===== src/rtl/pll_loop_filter_pkg.sv =====
`default_nettype none
// ============================================================================
//  Package     : pll_lf_pkg
//  Description : Shared constants and helpers for the PLL loop filter:
//                default parameter values, lock-counter width and a
//                saturating resize function used by the saturating adders.
//  Revision    : 1.0 - initial release
// ============================================================================
package pll_lf_pkg;

   localparam int PLL_LF_W      = 17;
   localparam int PLL_LF_GW     = 16;
   localparam int PLL_LF_AW     = 32;
   localparam int PLL_LF_OW     = 32;
   localparam int PLL_LF_PSH    = 8;
   localparam int PLL_LF_ISH    = 12;
   localparam int PLL_LF_LOCK_N = 64;

   // Bits needed to count 0..n inclusive.
   function automatic int lock_cnt_width(input int n);
      return $clog2(n + 1);
   endfunction

   // Clamp a 64-bit signed value into the range of an n-bit signed number.
   function automatic logic signed [63:0] sat_resize(input logic signed [63:0] x,
                                                     input int n);
      logic signed [63:0] hi;
      logic signed [63:0] lo;
      hi = (64'sd1 <<< (n - 1)) - 64'sd1;
      lo = -hi - 64'sd1;
      if (x > hi)
         return hi;
      else if (x < lo)
         return lo;
      else
         return x;
   endfunction

endpackage
`default_nettype wire


===== src/rtl/pll_loop_filter_sat_add.sv =====
`default_nettype none
// ============================================================================
//  Module      : pll_sat_add
//  Description : Combinational signed adder whose result is clamped to the
//                O_W-bit signed range instead of wrapping. Operand widths
//                must stay below 64 bits.
//  Revision    : 1.0 - initial release
// ============================================================================
module pll_sat_add
   import pll_lf_pkg::*;
#(
   parameter int A_W = 32,
   parameter int B_W = 32,
   parameter int O_W = 32
)(
   input  logic signed [A_W-1:0] i_a,
   input  logic signed [B_W-1:0] i_b,
   output logic signed [O_W-1:0] o_sum
);

   logic signed [63:0] w_a;
   logic signed [63:0] w_b;

   // Sign-extend both operands so the raw sum can never overflow.
   assign w_a   = 64'(i_a);
   assign w_b   = 64'(i_b);
   assign o_sum = O_W'(sat_resize(w_a + w_b, O_W));

endmodule
`default_nettype wire


===== src/rtl/pll_loop_filter.sv =====
`default_nettype none
// ============================================================================
//  Module      : pll_loop_filter
//  Description : Three-stage pipelined PI loop filter. Stage 1 multiplies the
//                phase error by the gains, stage 2 scales and integrates with
//                saturation, stage 3 adds the proportional term and the
//                center-frequency offset. Build macro PLL_LF_LOCK_DETECT_EN
//                adds a lock detector; without it o_locked is tied low.
//  Revision    : 1.0 - initial release
// ============================================================================
module pll_loop_filter
   import pll_lf_pkg::*;
#(
   parameter int W      = PLL_LF_W,
   parameter int GW     = PLL_LF_GW,
   parameter int AW     = PLL_LF_AW,
   parameter int OW     = PLL_LF_OW,
   parameter int PSH    = PLL_LF_PSH,
   parameter int ISH    = PLL_LF_ISH,
   parameter int LOCK_N = PLL_LF_LOCK_N
)(
   input  logic                 clk,
   input  logic                 reset,
   input  logic signed [W-1:0]  i_err_in,
   input  logic                 i_strobe_in,
   input  logic [GW-1:0]        i_kp,
   input  logic [GW-1:0]        i_ki,
   input  logic signed [OW-1:0] i_offset,
   input  logic                 i_loop_en,
   input  logic                 i_int_clear,
   input  logic [W-2:0]         i_lock_thresh,
   output logic signed [OW-1:0] o_freq_out,
   output logic                 o_strobe_out,
   output logic                 o_locked
);

   // Product width: signed error times zero-extended unsigned gain.
   localparam int c_PW = W + GW + 1;

   logic signed [c_PW-1:0] w_err_x;
   logic signed [c_PW-1:0] w_kp_x;
   logic signed [c_PW-1:0] w_ki_x;
   logic signed [c_PW-1:0] w_p_term;
   logic signed [c_PW-1:0] w_i_inc;
   logic signed [AW-1:0]   w_acc_next;
   logic signed [OW-1:0]   w_acc_p;
   logic signed [OW-1:0]   w_out_sum;

   logic signed [c_PW-1:0] r_p_prod;
   logic signed [c_PW-1:0] r_i_prod;
   logic                   r_v1;
   logic                   r_clr1;
   logic signed [c_PW-1:0] r_p_term;
   logic signed [AW-1:0]   r_acc;
   logic                   r_v2;
   logic signed [OW-1:0]   r_freq;
   logic                   r_v3;

   assign w_err_x = c_PW'(i_err_in);
   assign w_kp_x  = c_PW'({1'b0, i_kp});
   assign w_ki_x  = c_PW'({1'b0, i_ki});

   // Stage 1: gain products, captured together with the clear request.
   always_ff @(posedge clk) begin
      if (reset) begin
         r_v1     <= 1'b0;
         r_clr1   <= 1'b0;
         r_p_prod <= '0;
         r_i_prod <= '0;
      end else begin
         r_v1 <= i_strobe_in;
         if (i_strobe_in) begin
            r_p_prod <= w_err_x * w_kp_x;
            r_i_prod <= w_err_x * w_ki_x;
            r_clr1   <= i_int_clear;
         end
      end
   end

   // Arithmetic shifts floor toward minus infinity.
   assign w_p_term = r_p_prod >>> PSH;
   assign w_i_inc  = r_i_prod >>> ISH;

   pll_sat_add #(.A_W(AW), .B_W(c_PW), .O_W(AW)) u_int_add (
      .i_a   (r_acc),
      .i_b   (w_i_inc),
      .o_sum (w_acc_next)
   );

   // Stage 2: integrator update; a clear overrides integration and loop_en.
   always_ff @(posedge clk) begin
      if (reset) begin
         r_v2     <= 1'b0;
         r_p_term <= '0;
         r_acc    <= '0;
      end else begin
         r_v2 <= r_v1;
         if (r_v1) begin
            r_p_term <= w_p_term;
            if (r_clr1)
               r_acc <= '0;
            else if (i_loop_en)
               r_acc <= w_acc_next;
         end
      end
   end

   pll_sat_add #(.A_W(AW), .B_W(c_PW), .O_W(OW)) u_pi_add (
      .i_a   (r_acc),
      .i_b   (r_p_term),
      .o_sum (w_acc_p)
   );

   pll_sat_add #(.A_W(OW), .B_W(OW), .O_W(OW)) u_out_add (
      .i_a   (i_offset),
      .i_b   (w_acc_p),
      .o_sum (w_out_sum)
   );

   // Stage 3: output word, held between strobes; open loop passes offset.
   always_ff @(posedge clk) begin
      if (reset) begin
         r_v3   <= 1'b0;
         r_freq <= '0;
      end else begin
         r_v3 <= r_v2;
         if (r_v2)
            r_freq <= i_loop_en ? w_out_sum : i_offset;
      end
   end

   assign o_freq_out   = r_freq;
   assign o_strobe_out = r_v3;

`ifdef PLL_LF_LOCK_DETECT_EN
   localparam int              c_CW     = lock_cnt_width(LOCK_N);
   localparam logic [c_CW-1:0] c_LOCK_N = c_CW'(LOCK_N);

   logic [W-1:0]    w_abs;
   logic            w_in_win;
   logic [c_CW-1:0] w_cnt_next;
   logic [c_CW-1:0] r_lock_cnt;
   logic            r_locked;

   // The most negative error keeps its MSB after negation, marking it out of window.
   assign w_abs      = i_err_in[W-1] ? (~i_err_in + W'(1)) : i_err_in;
   assign w_in_win   = ~w_abs[W-1] & (w_abs[W-2:0] < i_lock_thresh);
   assign w_cnt_next = (r_lock_cnt == c_LOCK_N) ? r_lock_cnt : r_lock_cnt + c_CW'(1);

   // Lock detector: count consecutive in-window samples, drop on any miss.
   always_ff @(posedge clk) begin
      if (reset) begin
         r_lock_cnt <= '0;
         r_locked   <= 1'b0;
      end else if (i_strobe_in) begin
         if (w_in_win) begin
            r_lock_cnt <= w_cnt_next;
            r_locked   <= (w_cnt_next == c_LOCK_N);
         end else begin
            r_lock_cnt <= '0;
            r_locked   <= 1'b0;
         end
      end
   end

   assign o_locked = r_locked;
`else
   logic w_unused_lock;
   assign w_unused_lock = ^i_lock_thresh;
   assign o_locked      = 1'b0;
`endif

endmodule
`default_nettype wire


===== config.mk =====
export PLATFORM = ihp-sg13g2
export DESIGN_NAME = pll_loop_filter
export DESIGN_NICKNAME = d
export VERILOG_FILES = /design/src/rtl/pll_loop_filter_pkg.sv /design/src/rtl/pll_loop_filter_sat_add.sv /design/src/rtl/pll_loop_filter.sv
export SDC_FILE = /design/constraint.sdc
export NUM_CORES = 2
export LEC_CHECK = 0
export BUFFER_PORTS_ARGS = -buffer_cell sg13g2_buf_4
export CAP_MARGIN = 20
export CORE_UTILIZATION = 60
export DETAILED_ROUTE_END_ITERATION = 7
export PLACE_DENSITY = 0.77
export SYNTH_ARGS = -nofsm -noshare
export SYNTH_HDL_FRONTEND = slang
export SYNTH_SLANG_ARGS = --single-unit

===== constraint.sdc =====
create_clock -name clk -period 5.9 [get_ports clk]
set_input_delay 0.295 -clock clk [delete_from_list [all_inputs] [get_ports clk]]
set_output_delay 0.295 -clock clk [all_outputs]
set_load 0.01 [all_outputs]

After elaboration in Yosys (flattened, before gate mapping)

Index checks and enable logic that the tools add are counted.

Register bits: 162

Add/sub/neg operators: 3
Multiply operators: 2
Magnitude comparators: 6
Multiplexer cells: 9
Reduce and logical (&&, ||, !) cells: 2

Operators with widths:

| cell                                                                            | count |
|---|---|
| 32-bit two-way mux                                                              | 9 |
| 33-bit by 32-bit > comparator with 1-bit output (second input constant)         | 3 |
| 33-bit by 32-bit less-than comparator with 1-bit output (second input constant) | 3 |
| 17-bit by 17-bit multiplier with 34-bit output                                  | 2 |
| 32-bit by 22-bit adder with 33-bit output                                       | 1 |
| 32-bit by 26-bit adder with 33-bit output                                       | 1 |
| 32-bit by 32-bit adder with 33-bit output                                       | 1 |
| 2-bit AND reduction                                                             | 1 |
| 2-bit nonzero test                                                              | 1 |

Depth between registers and ports, before layout

Depth after elaboration: 9
Depth in mapped cells: 41

By module

Synthesis repeated with hierarchy kept, for this count alone.

Cells, all modules: 6,681
Area total of the unflattened synthesis: 73,138.9 µm²

Modules (own cells, without submodules):

| module                      | times used | cells an instance | area an instance (µm²) | seq. area each (µm²) |
|---|---|---|---|---|
| pll_loop_filter             | 1          | 5,548             | 60,750.9               | 6,956.4 |
| pll_sat_add (u_int_add ...) | 2          | 406               | 4,528.6                | 0.0 |
| pll_sat_add (u_out_add)     | 1          | 321               | 3,330.9                | 0.0 |

Worst setup path before layout

Ideal clock, no wire load.

Kind: input-to-reg
From: input i_ki[7]
To: register r_i_prod[30]
Library setup time: 0.128 ns
Arrival: 4.303 ns
Required time: 5.772 ns
Path slack: 1.468 ns
Stages: 38
Buffers on the path: 10
Path through: buf_8 -> buf_16 -> buf_16 -> nand4_1 -> o21ai_1 -> xnor2_1 -> xor2_1 -> xnor2_1 -> xor2_1 -> xnor2_1 -> buf_8 -> mux2_1 -> nor4_2 -> a221oi_1 -> buf_2 -> a221oi_1 -> buf_2 -> nor4_2 -> [2 not listed] -> a221oi_1 -> o21ai_1 -> nand3_1 -> buf_2 -> a22oi_1 -> o21ai_1 -> a21oi_2 -> o21ai_1 -> a22oi_1 -> o21ai_1 -> buf_4 -> a22oi_1 -> buf_4 -> nor2_2 -> o21ai_1 -> a21oi_1 -> xor2_1 -> a21oi_1

Word-level cells in the longest chain between the ends: 1

Ends and longest elaborated chain:

| element                                        | RTL line              | RTL |
|---|---|---|
| start: declaration                             | pll_loop_filter.sv:27 | `input logic [GW-1:0] i_ki,` |
| 17-bit by 17-bit multiplier with 34-bit output | pll_loop_filter.sv:74 | `r_i_prod <= w_err_x * w_ki_x;` |
| end signal: assignment                         | pll_loop_filter.sv:74 |  |
| end: declaration                               | pll_loop_filter.sv:50 | `logic signed [c_PW-1:0] r_i_prod;` |

Every way passes these cells.
A chain may end at the register's enable or synchronous reset.

Worst setup path in the final report

From: input i_err_in[3]
To: register r_i_prod[31]

Word-level cells in the longest chain between the ends: 1

Ends and longest elaborated chain:

| element                                        | RTL line              | RTL |
|---|---|---|
| start: declaration                             | pll_loop_filter.sv:24 | `input logic signed [W-1:0] i_err_in,` |
| 17-bit by 17-bit multiplier with 34-bit output | pll_loop_filter.sv:74 |  |

Every way passes these cells.

==> impl_results.md <==
* Hold depth at 3
* Synth Instances at 6,423
* Synth cell types at 41
* Ports at 136
* FF+latch count, synth at 139
* HP Start: i_int_clear
* Antenna viol nets, final at 0
* Die area at 0.139 mm2
* Vias per inst at 6.28
* Hold Vio Cnt, Final at 0
* Max-fanout violation count at 1
* First-pass iteration count of the detailed router at 5
* Worst-path clk slew at 0.02 ns
* Status: finished, violations left
* Area grow syn2layout at 3.04%
* Wirelength per Cell at 22.1 um
* Normalized max-slew margin at 79.2%
* Die Span Y at 373 um
* Post-route insts no fill at 6,496
* Proportion of layout cells with a drive suffix above 1 at 3.29%
* Violated checks: fanout limit
* Starting Density at 60.3%
* Critical path buffer and inverter count at 3
* WP data arrival at 5.57 ns
* Area leader, netlist: xnor2_1
* Core area at 0.114 mm2
* Crit path from: i_err_in[3]
* Syn avg cell area at 10.7 um2
* Initial antenna violation count at 0
* Share of Yosys cell area claimed by the top area cell type at 18.7%
* Setup WS pre-CTS at 0.294 ns
* Worst setup EP type: flip-flop
* Slew Limit Fails at 0
* Number of global-route vias before repair at 37,600
* First-pass GRT wire length at 227 mm
* DRC at 0
* Crit path largest cell delay at 0.32 ns
* Largest net degree at the start of global routing at 17
* Worst skew pair latency at 0.30 ns
* Clock Skew at 0.0107 ns
* Util after Layout at 62.2%
* H-tree levels at 5
* Max Freq at 185 MHz
* Hold_buf cts at 0
* Post-DP HPWL at 121 mm
* GRT Total Usage at 13.0%
* Final Critical Period at 5.41 ns
* Ant. Diodes at 0
* Startpoint types: primary input
* Fillers at 6,546
* RSZ-0062 raised after global routing: false
* I/O Buffers at 118
* Inst Count DP at 6,433
* Tot Pwr at 14.2 mW
* Fin crit share at 91.7%
* Root buffer cell: buf_16
* Final WL at 144 mm
* Total number of vias at 40,800
* VDD IR-drop max at 13.3 mV
* Post-synth top flop: dfrbpq_1
* CTS tree: built
* Final Wtd Congestion at 0.510
* Fin nets at 6,589
* Top-count cell post-synth: nand2_1
* Leak Pwr at 2990 nW
* Register Area at 0.00681 mm2
* Crit Reg-Reg Endpoint: o_freq_out[22]
* Multi-input gate area at 0.0548 mm2
* Worst Path Required at 6.06 ns
* TAP cells at 0
* Die span in x at 373 um
* TritonCTS Buffers at 49
* Reg2reg start: r_acc[0]
* Longest Clk Path Bufs at 3
* Worst-path fanout max at 8
* Delay-heaviest family, CP: compound AO/OA/AOI/OAI gates
* CP max stage cell: a221oi_1
* Total negative setup slack at 0 ns
* Most frequent cells after synthesis: nand2_1, xnor2_1, o21ai_1
* DR iter-0 viols at 2,590
* Sequential share of the synthesized area at 9.94%
* Critical path class: in -> reg
* GRT overflow at 0
* Hold Path End: r_clr1
* Worst R2R Path Depth at 32
* Synth Warn # at 1
* Power per Cell Area at 201 mW/mm2
* PnR worst setup slack at 0.492 ns
* Final setup viols at 0
* Hold Path Class: in -> reg
* Cell Rows at 89
* Mapped Area at 0.0685 mm2
* Max cap viols at 0
* Synth top area cells: xnor2_1, nand2_1, dfrbpq_1
* R2R Setup Slk at 0.52 ns
* Worst-Margin Slew at 0.521 ns
* Sink Count at 139
==> per-layer routing <==
layer | up-vias | routed length (um) | track usage [%]
Metal1 | 21100 | - | -
Metal2 | 18200 | 72300 | 32.7
Metal4 | 16 | 10400 | 0.502
Metal5 | - | 206 | 0.0420
Metal3 | 1557 | 60700 | 20.0
==> worst max-delay path by stage <==
stage | to | slack (ns) | cells past startpoint
floorplan | r_i_prod[30] | 1.47 | 38
global placement | r_i_prod[31] | 0.45 | 33
detailed placement | r_i_prod[31] | 0.29 | 32
CTS | o_freq_out[22] | 0.48 | 31
global route | o_freq_out[22] | 0.04 | 32
finish | r_i_prod[31] | 0.49 | 32
==> per-stage QoR <==
| stage | hold slack, ns | cell area (um2) |
|---|---|---|
| global placement | 0.274 | 68300 |
| CTS | 0.149 | 70600 |
| finish | 0.180 | 70600 |
| global route | 0.137 | 70600 |
| detailed placement | 0.279 | 68300 |
| floorplan | 0.273 | 69500 |
==> final cells by class <==
type	instances	share of cell area, %
clock buffer	49	3.15
timing repair buffer	519	6.60
sequential	139	9.65
multi-input combinational	5452	77.6
inverter	186	1.44
clock inverter	11	0.0848
tie	140	1.44
==> placed cells by master, fill, tap and decap left out, drive strengths merged, types with 21 or more instances in the layout <==
master,instances
nand3,132
nand2,1078
or2,162
and3,25
a21o,118
inv,197
buf,568
nor3,91
nor4,34
nor2b,134
a22oi,135
tiehi,139
and2,200
nand2b,168
or3,21
a21oi,511
xor2,293
o21ai,733
dfrbpq,139
nand4,54
xnor2,881
nor2,550
a221oi,67
==> cells by family (layout without fill, tap and decap cells) <==
| kind of cell | Yosys count | after routing | synth area share [%] |
|---|---|---|---|
| xor+xnor | 1174 | 1174 | 24.9 |
| compound gates | 1564 | 1564 | 22.3 |
| buf+inv | 830 | 765 | 10.0 |
| flops | 139 | 139 | 9.94 |
| other cells | 2 | 140 | 0.0212 |
| simple gates | 2694 | 2694 | 32.3 |
| mux | 20 | 20 | 0.530 |
==> power by group <==
group          internal, mW  switching (mW)
clock network          1.21           0.422
logic                  4.50            6.41
registers              1.55          0.0771
total                  7.25            6.91
==> worst reg2reg max path, delay by kind of cell, from the launching register on <==
family	cells	stage delay, ns
simple gates	11	1.72
compound gates	17	2.57
buf+inv	4	0.67
flops	1	0.26
==> state kept, by name (all words and copies together), names as in the netlist <==
name	cells
o_freq_out	32
o_strobe_out	1
r_acc	32
r_clr1	1
r_i_prod	21
r_p_prod	25
r_p_term	25
r_v1	1
r_v2	1
==> timing repair <==
action,4_1_cts,5_1_grt
gates resized for setup,0,1
setup buffers,0,3
setup endpoints to repair,0,13
(Power assumes the default switching activity.)
